`config.mk`:
```
export PLATFORM = asap7
export DESIGN_NAME = shm_dma_engine
export DESIGN_NICKNAME = d
export VERILOG_FILES = /design/src/rtl/shm_dma_pkg.sv /design/src/rtl/shm_dma_rr_arb.sv /design/src/rtl/shm_dma_engine.sv
export SDC_FILE = /design/constraint.sdc
export NUM_CORES = 1
export LEC_CHECK = 0
export ABC_AREA = 1
export BUFFER_PORTS_ARGS = -buffer_cell BUFx3_ASAP7_75t_R
export CORE_ASPECT_RATIO = 0.6
export CORE_MARGIN = 1.2
export CORE_UTILIZATION = 53
export CORNER = BC
export DETAILED_ROUTE_END_ITERATION = 7
export PLACE_DENSITY = 0.89
export REMOVE_ABC_BUFFERS = 1
export SYNTH_ARGS = -nofsm -noshare
export SYNTH_HDL_FRONTEND = slang
export SYNTH_SLANG_ARGS = --single-unit
```
`constraint.sdc`:
```
# times in ps, capacitances in fF
create_clock -name clock -period 525 [get_ports clock]
set_input_delay 105 -clock clock [delete_from_list [all_inputs] [get_ports clock]]
set_output_delay 105 -clock clock [all_outputs]
set_load 5 [all_outputs]
```
`src/rtl/shm_dma_pkg.sv`:
```
// rtl/shm_dma_pkg.sv - shared types and constants for the shared-memory DMA engine
package shm_dma_pkg;

  typedef enum logic [2:0] {
    ST_IDLE,
    ST_PLFETCH,
    ST_XFER,
    ST_DRAIN,
    ST_DONE
  } dma_state_t;

  localparam logic MODE_READ  = 1'b0;
  localparam logic MODE_WRITE = 1'b1;

endpackage

```
`src/rtl/shm_dma_rr_arb.sv`:
```
// rtl/shm_dma_rr_arb.sv - round-robin channel arbiter; search starts after the last-served channel
module shm_dma_rr_arb #(
  parameter int N     = 4,
  parameter int IDX_W = 2
) (
  input  logic             clock,
  input  logic             reset,
  input  logic [N-1:0]     pending,
  input  logic             advance,
  output logic [IDX_W-1:0] grant_idx,
  output logic             grant_valid
);

  logic [IDX_W-1:0] last_q;
  logic [IDX_W-1:0] cand;

  always_ff @(posedge clock) begin
    if (reset) begin
      last_q <= IDX_W'(N - 1);
    end else if (advance && grant_valid) begin
      last_q <= grant_idx;
    end
  end

  // Walk offsets from farthest to nearest so the nearest pending channel wins.
  always_comb begin
    grant_valid = 1'b0;
    grant_idx   = '0;
    cand        = '0;
    for (int off = N; off >= 1; off--) begin
      cand = IDX_W'((int'(last_q) + off) % N);
      if (pending[cand]) begin
        grant_valid = 1'b1;
        grant_idx   = cand;
      end
    end
  end

endmodule

```
`src/rtl/shm_dma_engine.sv`:
```
// rtl/shm_dma_engine.sv - paged shared-memory DMA engine; SHM_DMA_BOUNDS_CHECK_EN enables chain-end detection
module shm_dma_engine
  import shm_dma_pkg::*;
#(
  parameter int PROC_CNT  = 4,
  parameter int SHM_AW    = 8,
  parameter int LOC_AW    = 4,
  parameter int WORD_SIZE = 16,
  parameter int PAGE_SIZE = 2,
  localparam int PAGES_AW = SHM_AW - PAGE_SIZE
) (
  input  logic                                clock,
  input  logic                                reset,
  input  logic [PROC_CNT-1:0]                 req_toggle,
  input  logic [PROC_CNT-1:0]                 req_write,
  input  logic [PROC_CNT-1:0][SHM_AW-1:0]     req_ptr,
  input  logic [PROC_CNT-1:0][LOC_AW-1:0]     req_local,
  input  logic [PROC_CNT-1:0][LOC_AW:0]       req_len,
  output logic [PROC_CNT-1:0]                 ack_toggle,
  output logic [PROC_CNT-1:0][LOC_AW-1:0]     pm_addr,
  output logic [PROC_CNT-1:0][WORD_SIZE-1:0]  pm_wdata,
  output logic [PROC_CNT-1:0]                 pm_we,
  input  logic [PROC_CNT-1:0][WORD_SIZE-1:0]  pm_rdata,
  output logic [SHM_AW-1:0]                   cn_addr,
  output logic [WORD_SIZE-1:0]                cn_wdata,
  output logic                                cn_we,
  input  logic [WORD_SIZE-1:0]                cn_rdata,
  output logic [PAGES_AW-1:0]                 pl_addr,
  input  logic [PAGES_AW-1:0]                 pl_rdata,
  output logic                                busy,
  output logic                                err
);

  localparam int IDX_W = $clog2(PROC_CNT);
  localparam logic [LOC_AW:0] LEN_ONE = 1;

  dma_state_t            state_q, state_d;
  logic [IDX_W-1:0]      ch_q;
  logic                  write_q;
  logic [LOC_AW-1:0]     local_q;
  logic [SHM_AW-1:0]     addr_q;
  logic [PAGES_AW-1:0]   page_q;
  logic [LOC_AW:0]       cnt_q;
  logic                  wr_valid_q;
  logic [LOC_AW-1:0]     wr_local_q;
  logic [SHM_AW-1:0]     wr_shm_q;
  logic [PROC_CNT-1:0]   ack_q;
  logic [IDX_W-1:0]      grant_idx;
  logic                  grant_valid;
  logic                  grant_take;
  logic                  last_word;
`ifdef SHM_DMA_BOUNDS_CHECK_EN
  logic                  chain_end;
  logic                  err_q;
`endif

  shm_dma_rr_arb #(
    .N     (PROC_CNT),
    .IDX_W (IDX_W)
  ) u_arb (
    .clock       (clock),
    .reset       (reset),
    .pending     (req_toggle ^ ack_q),
    .advance     (grant_take),
    .grant_idx   (grant_idx),
    .grant_valid (grant_valid)
  );

  assign last_word = &addr_q[PAGE_SIZE-1:0];
`ifdef SHM_DMA_BOUNDS_CHECK_EN
  // A null next-page only matters if more words still need that page.
  assign chain_end = (state_q == ST_XFER) && last_word && (cnt_q > LEN_ONE) && (pl_rdata == '0);
`endif

  always_comb begin
    state_d    = state_q;
    grant_take = 1'b0;
    case (state_q)
      ST_IDLE: begin
        if (grant_valid) begin
          state_d    = ST_PLFETCH;
          grant_take = 1'b1;
        end
      end
      ST_PLFETCH: state_d = (cnt_q == '0) ? ST_DRAIN : ST_XFER;
      ST_XFER: begin
        if (cnt_q == LEN_ONE) state_d = ST_DRAIN;
`ifdef SHM_DMA_BOUNDS_CHECK_EN
        if (chain_end) state_d = ST_DONE;
`endif
      end
      ST_DRAIN: state_d = ST_DONE;
      ST_DONE:  state_d = ST_IDLE;
      default:  state_d = ST_IDLE;
    endcase
  end

  always_ff @(posedge clock) begin
    if (reset) begin
      state_q    <= ST_IDLE;
      ch_q       <= '0;
      write_q    <= MODE_READ;
      local_q    <= '0;
      addr_q     <= '0;
      page_q     <= '0;
      cnt_q      <= '0;
      wr_valid_q <= 1'b0;
      wr_local_q <= '0;
      wr_shm_q   <= '0;
      ack_q      <= '0;
    end else begin
      state_q    <= state_d;
      wr_valid_q <= (state_q == ST_XFER);
      if (grant_take) begin
        ch_q    <= grant_idx;
        write_q <= req_write[grant_idx];
        local_q <= req_local[grant_idx];
        addr_q  <= req_ptr[grant_idx];
        page_q  <= req_ptr[grant_idx][SHM_AW-1:PAGE_SIZE];
        cnt_q   <= req_len[grant_idx];
      end
      if (state_q == ST_XFER) begin
        wr_local_q <= local_q;
        wr_shm_q   <= addr_q;
        local_q    <= local_q + LOC_AW'(1);
        cnt_q      <= cnt_q - LEN_ONE;
        if (last_word) begin
          addr_q <= {pl_rdata, {PAGE_SIZE{1'b0}}};
          page_q <= pl_rdata;
        end else begin
          addr_q <= addr_q + SHM_AW'(1);
        end
      end
      if ((state_d == ST_DONE) && (state_q != ST_DONE)) ack_q[ch_q] <= ~ack_q[ch_q];
    end
  end

`ifdef SHM_DMA_BOUNDS_CHECK_EN
  always_ff @(posedge clock) begin
    if (reset) err_q <= 1'b0;
    else if (chain_end) err_q <= 1'b1;
  end
  assign err = err_q;
`else
  assign err = 1'b0;
`endif

  // Read of word k is issued from the walk registers; its write lands one cycle later.
  always_comb begin
    pm_addr  = '0;
    pm_wdata = '0;
    pm_we    = '0;
    cn_addr  = '0;
    cn_wdata = '0;
    cn_we    = 1'b0;
    pl_addr  = page_q;
    if (state_q == ST_XFER) begin
      if (last_word) pl_addr = pl_rdata;
      if (write_q == MODE_WRITE) pm_addr[ch_q] = local_q;
      else cn_addr = addr_q;
    end
    if (wr_valid_q) begin
      if (write_q == MODE_WRITE) begin
        cn_addr  = wr_shm_q;
        cn_wdata = pm_rdata[ch_q];
        cn_we    = 1'b1;
      end else begin
        pm_addr[ch_q]  = wr_local_q;
        pm_wdata[ch_q] = cn_rdata;
        pm_we[ch_q]    = 1'b1;
      end
    end
  end

  assign ack_toggle = ack_q;
  assign busy       = (state_q != ST_IDLE);

endmodule

```
Word level (Yosys, flattened, before mapping)
Cells that the tools add are included.
{"block": "word_totals", "regBits": 48, "input_bits": 164, "output_inout_bits": 121, "wordCells": 114}
{"block": "classes", "n_addsub": 7, "n_lt_le_gt_ge": 7, "n_eq_ne": 6, "mux": 70, "bitwise": 4, "n_reduce_logical": 8}
{"operator": "two-way mux 16 bit", "count": 8}
{"operator": "two-way mux 64 bit", "count": 2}
{"operator": "bitwise AND 64 bit", "count": 1}
{"operator": "two-way mux 8 bit", "count": 8}
{"operator": "binary-select mux 16 bit (select 2 bit)", "count": 1}
{"operator": "demux 16 bit (select 2 bit)", "count": 1}
{"operator": "two-way mux 6 bit", "count": 5}
{"operator": "two-way mux 4 bit", "count": 6}
{"operator": "< comparator 2 x 3 -> 1 bit (second input constant)", "count": 6}
{"operator": "bitwise AND 16 bit", "count": 1}
{"operator": "binary-select mux 8 bit (select 2 bit)", "count": 1}
{"operator": "bitwise mux 16 bit", "count": 1}
{"operator": "two-way mux 1 bit", "count": 16}
{"operator": "two-way mux 5 bit", "count": 3}
{"operator": "binary-select mux 1 bit (select 2 bit)", "count": 6}
{"operator": "case mux 3 bit (4 select lines)", "count": 1}
{"operator": "binary-select mux 5 bit (select 2 bit)", "count": 1}
{"operator": "adder 8 x 1 -> 8 bit (second input constant)", "count": 1}
{"operator": "binary-select mux 4 bit (select 2 bit)", "count": 1}
{"operator": "demux 4 bit (select 2 bit)", "count": 1}
{"operator": "two-way mux 2 bit", "count": 4}
{"operator": "== test 3 x 2 -> 1 bit (second input constant)", "count": 2}
{"operator": "two-way mux 3 bit", "count": 2}
{"operator": "== test 5 x 1 -> 1 bit (second input constant)", "count": 1}
{"operator": "18 further kinds", "count": 22}

Depth between registers and ports, before layout
{"block": "depth", "depth_word": 12, "depth_mapped": 12, "ltp_nobuf": 12}

Modules after synthesis
A second synthesis with hierarchy kept.
{"block": "hier_totals", "cells_unflattened": 710, "area_unflattened_um2": 75.364}
{"module": "shm_dma_engine", "n_inst": 1, "cells_per_inst": 652, "area_per_inst_um2": 69.328, "seq_area_each_um2": 13.414}
{"module": "shm_dma_rr_arb", "n_inst": 1, "cells_per_inst": 58, "area_per_inst_um2": 6.036, "seq_area_each_um2": 0.583}

Worst setup path before layout
OpenSTA, ideal clock, no wires.
{"block": "synth_path", "kind": "flip-flop to output port", "start": "register state_q[0]", "end": "output port pm_addr[13] in the netlist's numbering", "t_arrival_ps": 181.4, "t_required_ps": 420.0, "path_slack_ps": 238.6, "path_stages_with_launch": 7, "n_path_buf": 2, "path_cell_list": "DFFHQNx1 -> AND3x1 -> BUFx2 -> BUFx2 -> NAND2x1 -> NOR2x1 -> AO32x1"}
{"item": "start: declaration", "line": "shm_dma_engine.sv:37", "source": "dma_state_t state_q, state_d;"}
{"item": "start signal: assignment", "line": "shm_dma_engine.sv:112", "source": "state_q <= state_d;"}
{"item": "end: declaration", "line": "shm_dma_engine.sv:20", "source": "output logic [PROC_CNT-1:0][LOC_AW-1:0] pm_addr,"}

==> flow_results.xml <==
<?xml version="1.0" encoding="UTF-8"?>
<metrics>
  <group name="placement">
    <metric name="place.detailed.hpwl" unit="um">1820</metric>
    <metric name="gp_routability_congestion" unit="">0.588</metric>
    <metric name="portBuffers" unit="">283</metric>
    <metric name="detailed_place.area" unit="sq um">97.6</metric>
  </group>
  <group name="status">
    <metric name="run_status" unit="">finished clean</metric>
  </group>
  <group name="logic_synthesis">
    <metric name="postSynthCellCount" unit="">668</metric>
    <metric name="synthFlopType" unit="">DFFHQNx1_ASAP7_75t_R</metric>
    <metric name="post-synth-top-count-cell" unit="">OAI21x1_ASAP7_75t_R</metric>
    <metric name="ys.warnings.count" unit="">1</metric>
    <metric name="synth_largest_type_area_fraction" unit="">0.185</metric>
    <metric name="synth_async_sr_flop_share" unit="">0</metric>
    <metric name="ys_seq_area_frac" unit="">0.185</metric>
    <metric name="yosys_register_bits" unit="">48</metric>
    <metric name="synth.area.top_cells" unit="">DFFHQNx1_ASAP7_75t_R, OAI21x1_ASAP7_75t_R, AOI21x1_ASAP7_75t_R</metric>
    <metric name="post_synth_instance_area" unit="sq um">75.5</metric>
    <metric name="synth_area_per_cell" unit="sq um">0.113</metric>
    <metric name="post_synth_num_cell_types" unit="">33</metric>
    <metric name="synth_common_cells" unit="">OAI21x1_ASAP7_75t_R, AND3x1_ASAP7_75t_R, AOI21x1_ASAP7_75t_R, INVx1_ASAP7_75t_R, DFFHQNx1_ASAP7_75t_R</metric>
    <metric name="yosysTopAreaCell" unit="">DFFHQNx1_ASAP7_75t_R</metric>
  </group>
  <group name="global_routing">
    <metric name="number_of_global_route_vias_before_repair" unit="">6653</metric>
    <metric name="total_routing_usage_gr" unit="">0.126</metric>
    <metric name="grt_max_degree" unit="">63</metric>
    <metric name="globalRouteOverflowTotal" unit="">0</metric>
    <metric name="grt_pass1_wl" unit="um">3460</metric>
  </group>
  <group name="layout">
    <metric name="areaGrowthSynthToFinish" unit="%">31.3</metric>
    <metric name="area_used_by_multi_input_combinational_logic" unit="sq um">53.7</metric>
    <metric name="regArea" unit="sq um">14.0</metric>
    <metric name="antenna_fix_cells" unit="">0</metric>
    <metric name="fillers" unit="">799</metric>
    <metric name="final_layout_size_suffix_gt1_frac" unit="">0.448</metric>
    <metric name="utilization" unit="">0.725</metric>
    <metric name="finalNetCount" unit="">1072</metric>
    <metric name="postLayoutCellArea" unit="sq um">99.1</metric>
  </group>
  <group name="route">
    <metric name="vias_per_cell" unit="">7.64</metric>
    <metric name="detail_route.iter0.violations" unit="">164</metric>
    <metric name="route.antenna.remaining_nets" unit="">0</metric>
    <metric name="vias" unit="">7445</metric>
    <metric name="finalWirelength" unit="um">2260</metric>
    <metric name="first_pass_iters" unit="">4</metric>
    <metric name="drc" unit="">0</metric>
    <metric name="route.detailed.wl_per_inst" unit="um">2.31</metric>
  </group>
  <group name="cts">
    <metric name="clockRootBuffer" unit="">BUFx4_ASAP7_75t_R</metric>
    <metric name="cts-htree-levels" unit="">2</metric>
    <metric name="clock_tree_from_tritoncts" unit="">built</metric>
    <metric name="cts_buffer_depth" unit="">2</metric>
    <metric name="clock_pin_slew_worst_setup_and_hold_paths" unit="ps">20</metric>
    <metric name="post_cts.repair.setup_buffers" unit="">0</metric>
    <metric name="clk_latency" unit="ps">45</metric>
    <metric name="cts_resized" unit="">0</metric>
    <metric name="clock_net_sink_count" unit="">48</metric>
    <metric name="ctsHoldBuffers" unit="">0</metric>
    <metric name="cts_made_buffers" unit="">5</metric>
  </group>
  <group name="pwr">
    <metric name="power.density_cell_area" unit="nW/um^2">16200</metric>
    <metric name="ir_worst_vdd" unit="mV">7.39</metric>
    <metric name="total_leakage_power" unit="nW">67.4</metric>
  </group>
  <group name="worst_setup_path">
    <metric name="buffers_and_inverters_on_the_worst_path" unit="">3</metric>
    <metric name="worst-setup-path-type" unit="">reg -&gt; out</metric>
    <metric name="slowest_stage" unit="">INVx1_ASAP7_75t_R</metric>
    <metric name="timing.critical_path.required" unit="ps">420</metric>
    <metric name="timing.critical_path.max_delay_family" unit="">buffers and inverters</metric>
    <metric name="critPathCaptureType" unit="">primary output</metric>
    <metric name="worst-path-max-fanout" unit="">38</metric>
    <metric name="worst_path_largest_cell_delay" unit="ps">58</metric>
    <metric name="worstPathCellList" unit="">AND3x1 &gt; BUFx3 &gt; INVx1 &gt; OR2x2 &gt; NOR2x1 &gt; AO32x1 &gt; BUFx3</metric>
    <metric name="cp_num_cells" unit="">7</metric>
    <metric name="path_common_cell" unit="">BUFx3_ASAP7_75t_R</metric>
    <metric name="timing.critical_path.arrival" unit="ps">307</metric>
    <metric name="ff_to_ff_path_depth" unit="">11</metric>
    <metric name="start_kind" unit="">flip-flop</metric>
  </group>
  <group name="floorplan">
    <metric name="design.portCount" unit="">285</metric>
    <metric name="rows" unit="">33</metric>
    <metric name="placeableCoreArea" unit="sq um">137</metric>
    <metric name="die-height" unit="um">11.6</metric>
    <metric name="die_w" unit="um">17.8</metric>
    <metric name="total_die_area" unit="sq um">207</metric>
    <metric name="initial_core_utilization" unit="">0.552</metric>
  </group>
  <group name="worst_hold_path">
    <metric name="hold_path.class" unit="">reg -&gt; reg</metric>
    <metric name="worstHoldPathCells" unit="">2</metric>
  </group>
  <group name="timing">
    <metric name="setup_viol_count_final" unit="">0</metric>
    <metric name="min_period_over_period" unit="">0.784</metric>
    <metric name="slew_violations" unit="">0</metric>
    <metric name="rsz0062_at_grt" unit="">no</metric>
    <metric name="timing_worst_slew_pin_value" unit="ps">159</metric>
    <metric name="post-route-min-period" unit="ps">412</metric>
    <metric name="maxClockFrequency" unit="MHz">2430</metric>
    <metric name="report.final.hold_viol_count" unit="">0</metric>
    <metric name="hold_ws" unit="ps">46.4</metric>
    <metric name="finClkSkew" unit="ps">2.88</metric>
    <metric name="post_route_setup_tns" unit="ps">0</metric>
    <metric name="slew_headroom" unit="">0.504</metric>
  </group>
  <group name="job">
    <metric name="maxCapViolations" unit="">0</metric>
  </group>
</metrics>
## cell type report
class                           instances  area share
Clock buffer                            7      0.0119
Clock inverter                          1    0.000736
Inverter                               54      0.0250
Multi-Input combinational cell        507       0.542
Sequential cell                        48       0.141
Tap cell                               66      0.0194
Tie cell                                1    0.000441
Timing Repair Buffer                  291       0.259
## report_power, final
part	internal, W	switching [W]
clock network	0.0000621	0.0000486
logic	0.000466	0.000764
registers	0.000212	0.0000517
total	0.000740	0.000864
## placed cells by master, fill, tap and decap left out
master                  n
AO221x1_ASAP7_75t_R     1
NAND2x1_ASAP7_75t_R    27
NOR2x1_ASAP7_75t_R     37
OR3x1_ASAP7_75t_R       1
INVx3_ASAP7_75t_R       3
INVx2_ASAP7_75t_R       1
BUFx24_ASAP7_75t_R      1
OAI21x1_ASAP7_75t_R    95
XOR2x1_ASAP7_75t_R      3
AND3x1_ASAP7_75t_R     71
AND2x4_ASAP7_75t_R      1
OA21x2_ASAP7_75t_R     35
AO21x1_ASAP7_75t_R     41
TIELOx1_ASAP7_75t_R     1
AND4x1_ASAP7_75t_R      1
BUFx12_ASAP7_75t_R      1
AO32x1_ASAP7_75t_R     21
BUFx3_ASAP7_75t_R     289
BUFx12f_ASAP7_75t_R     1
OR2x2_ASAP7_75t_R       1
XNOR2x1_ASAP7_75t_R     3
XOR2x2_ASAP7_75t_R      4
AO22x1_ASAP7_75t_R     33
DFFHQNx1_ASAP7_75t_R   48
INVx1_ASAP7_75t_R      50
AOI21x1_ASAP7_75t_R    69
NOR2x2_ASAP7_75t_R      6
INVx4_ASAP7_75t_R       1
AND2x2_ASAP7_75t_R     42
OA211x2_ASAP7_75t_R     7
NAND2x2_ASAP7_75t_R     5
BUFx6f_ASAP7_75t_R      1
BUFx4_ASAP7_75t_R       5
XNOR2x2_ASAP7_75t_R     3
## per-layer routing
layer  vias up  wire length [um]  global-route usage
M7           -                 0                   0
M3         659               963               0.226
M1        2818                 -                   -
M2        3778               835               0.303
M4         190               282              0.0380
M5           0               175              0.0498
M6           0                 0                   0
## kinds of logic after synthesis
| kind of cell | after synthesis | share of synthesized area |
|---|---|---|
| flip-flops | 48 | 0.185 |
| other | 1 | 0.000579 |
| XOR/XNOR | 13 | 0.0288 |
| buffers and inverters | 112 | 0.102 |
| AO/OA/AOI/OAI | 302 | 0.451 |
| AND/OR/NAND/NOR | 192 | 0.232 |
## worst register-to-register path, stage delays in order (launching register included)
cell                  delay, ps
DFFHQNx1_ASAP7_75t_R         89
INVx3_ASAP7_75t_R            38
NAND2x1_ASAP7_75t_R          31
AOI21x1_ASAP7_75t_R          16
NOR2x2_ASAP7_75t_R           15
OAI21x1_ASAP7_75t_R          19
NOR2x2_ASAP7_75t_R           48
NOR2x2_ASAP7_75t_R           61
NOR2x1_ASAP7_75t_R           16
NOR2x1_ASAP7_75t_R           12
NOR2x1_ASAP7_75t_R            9
AOI21x1_ASAP7_75t_R           7
## sequential cells by signal, indices dropped and copies added, names as in the netlist
register and flops:
ack_toggle 4, addr_q 8, ch_q 2, cnt_q 5, local_q 4, page_q 6
state_q 3, u_arb.last_q 2, wr_local_q 4, wr_shm_q 8, wr_valid_q 1, write_q 1
## path summary, 6_finish.rpt
path	start	endpoint	slack, ps
min reg2reg	wr_local_q[1]	wr_local_q[1]	46
min	wr_local_q[1]	wr_local_q[1]	46
max	state_q[0]	pm_addr[15]	113
max reg2reg	u_arb.last_q[0]	local_q[0]	161
## through the flow
stage	total power, W	setup slack [ps]	std cells
6_report	0.00160	113	975
4_1_cts	0.00159	117	974
3_5_place_dp	0.00148	159	966
5_1_grt	0.00166	106	975
3_3_place_gp	0.00147	162	966
2_1_floorplan	0.00130	83.0	610
No activity file was read; power rests on OpenSTA's default activity.
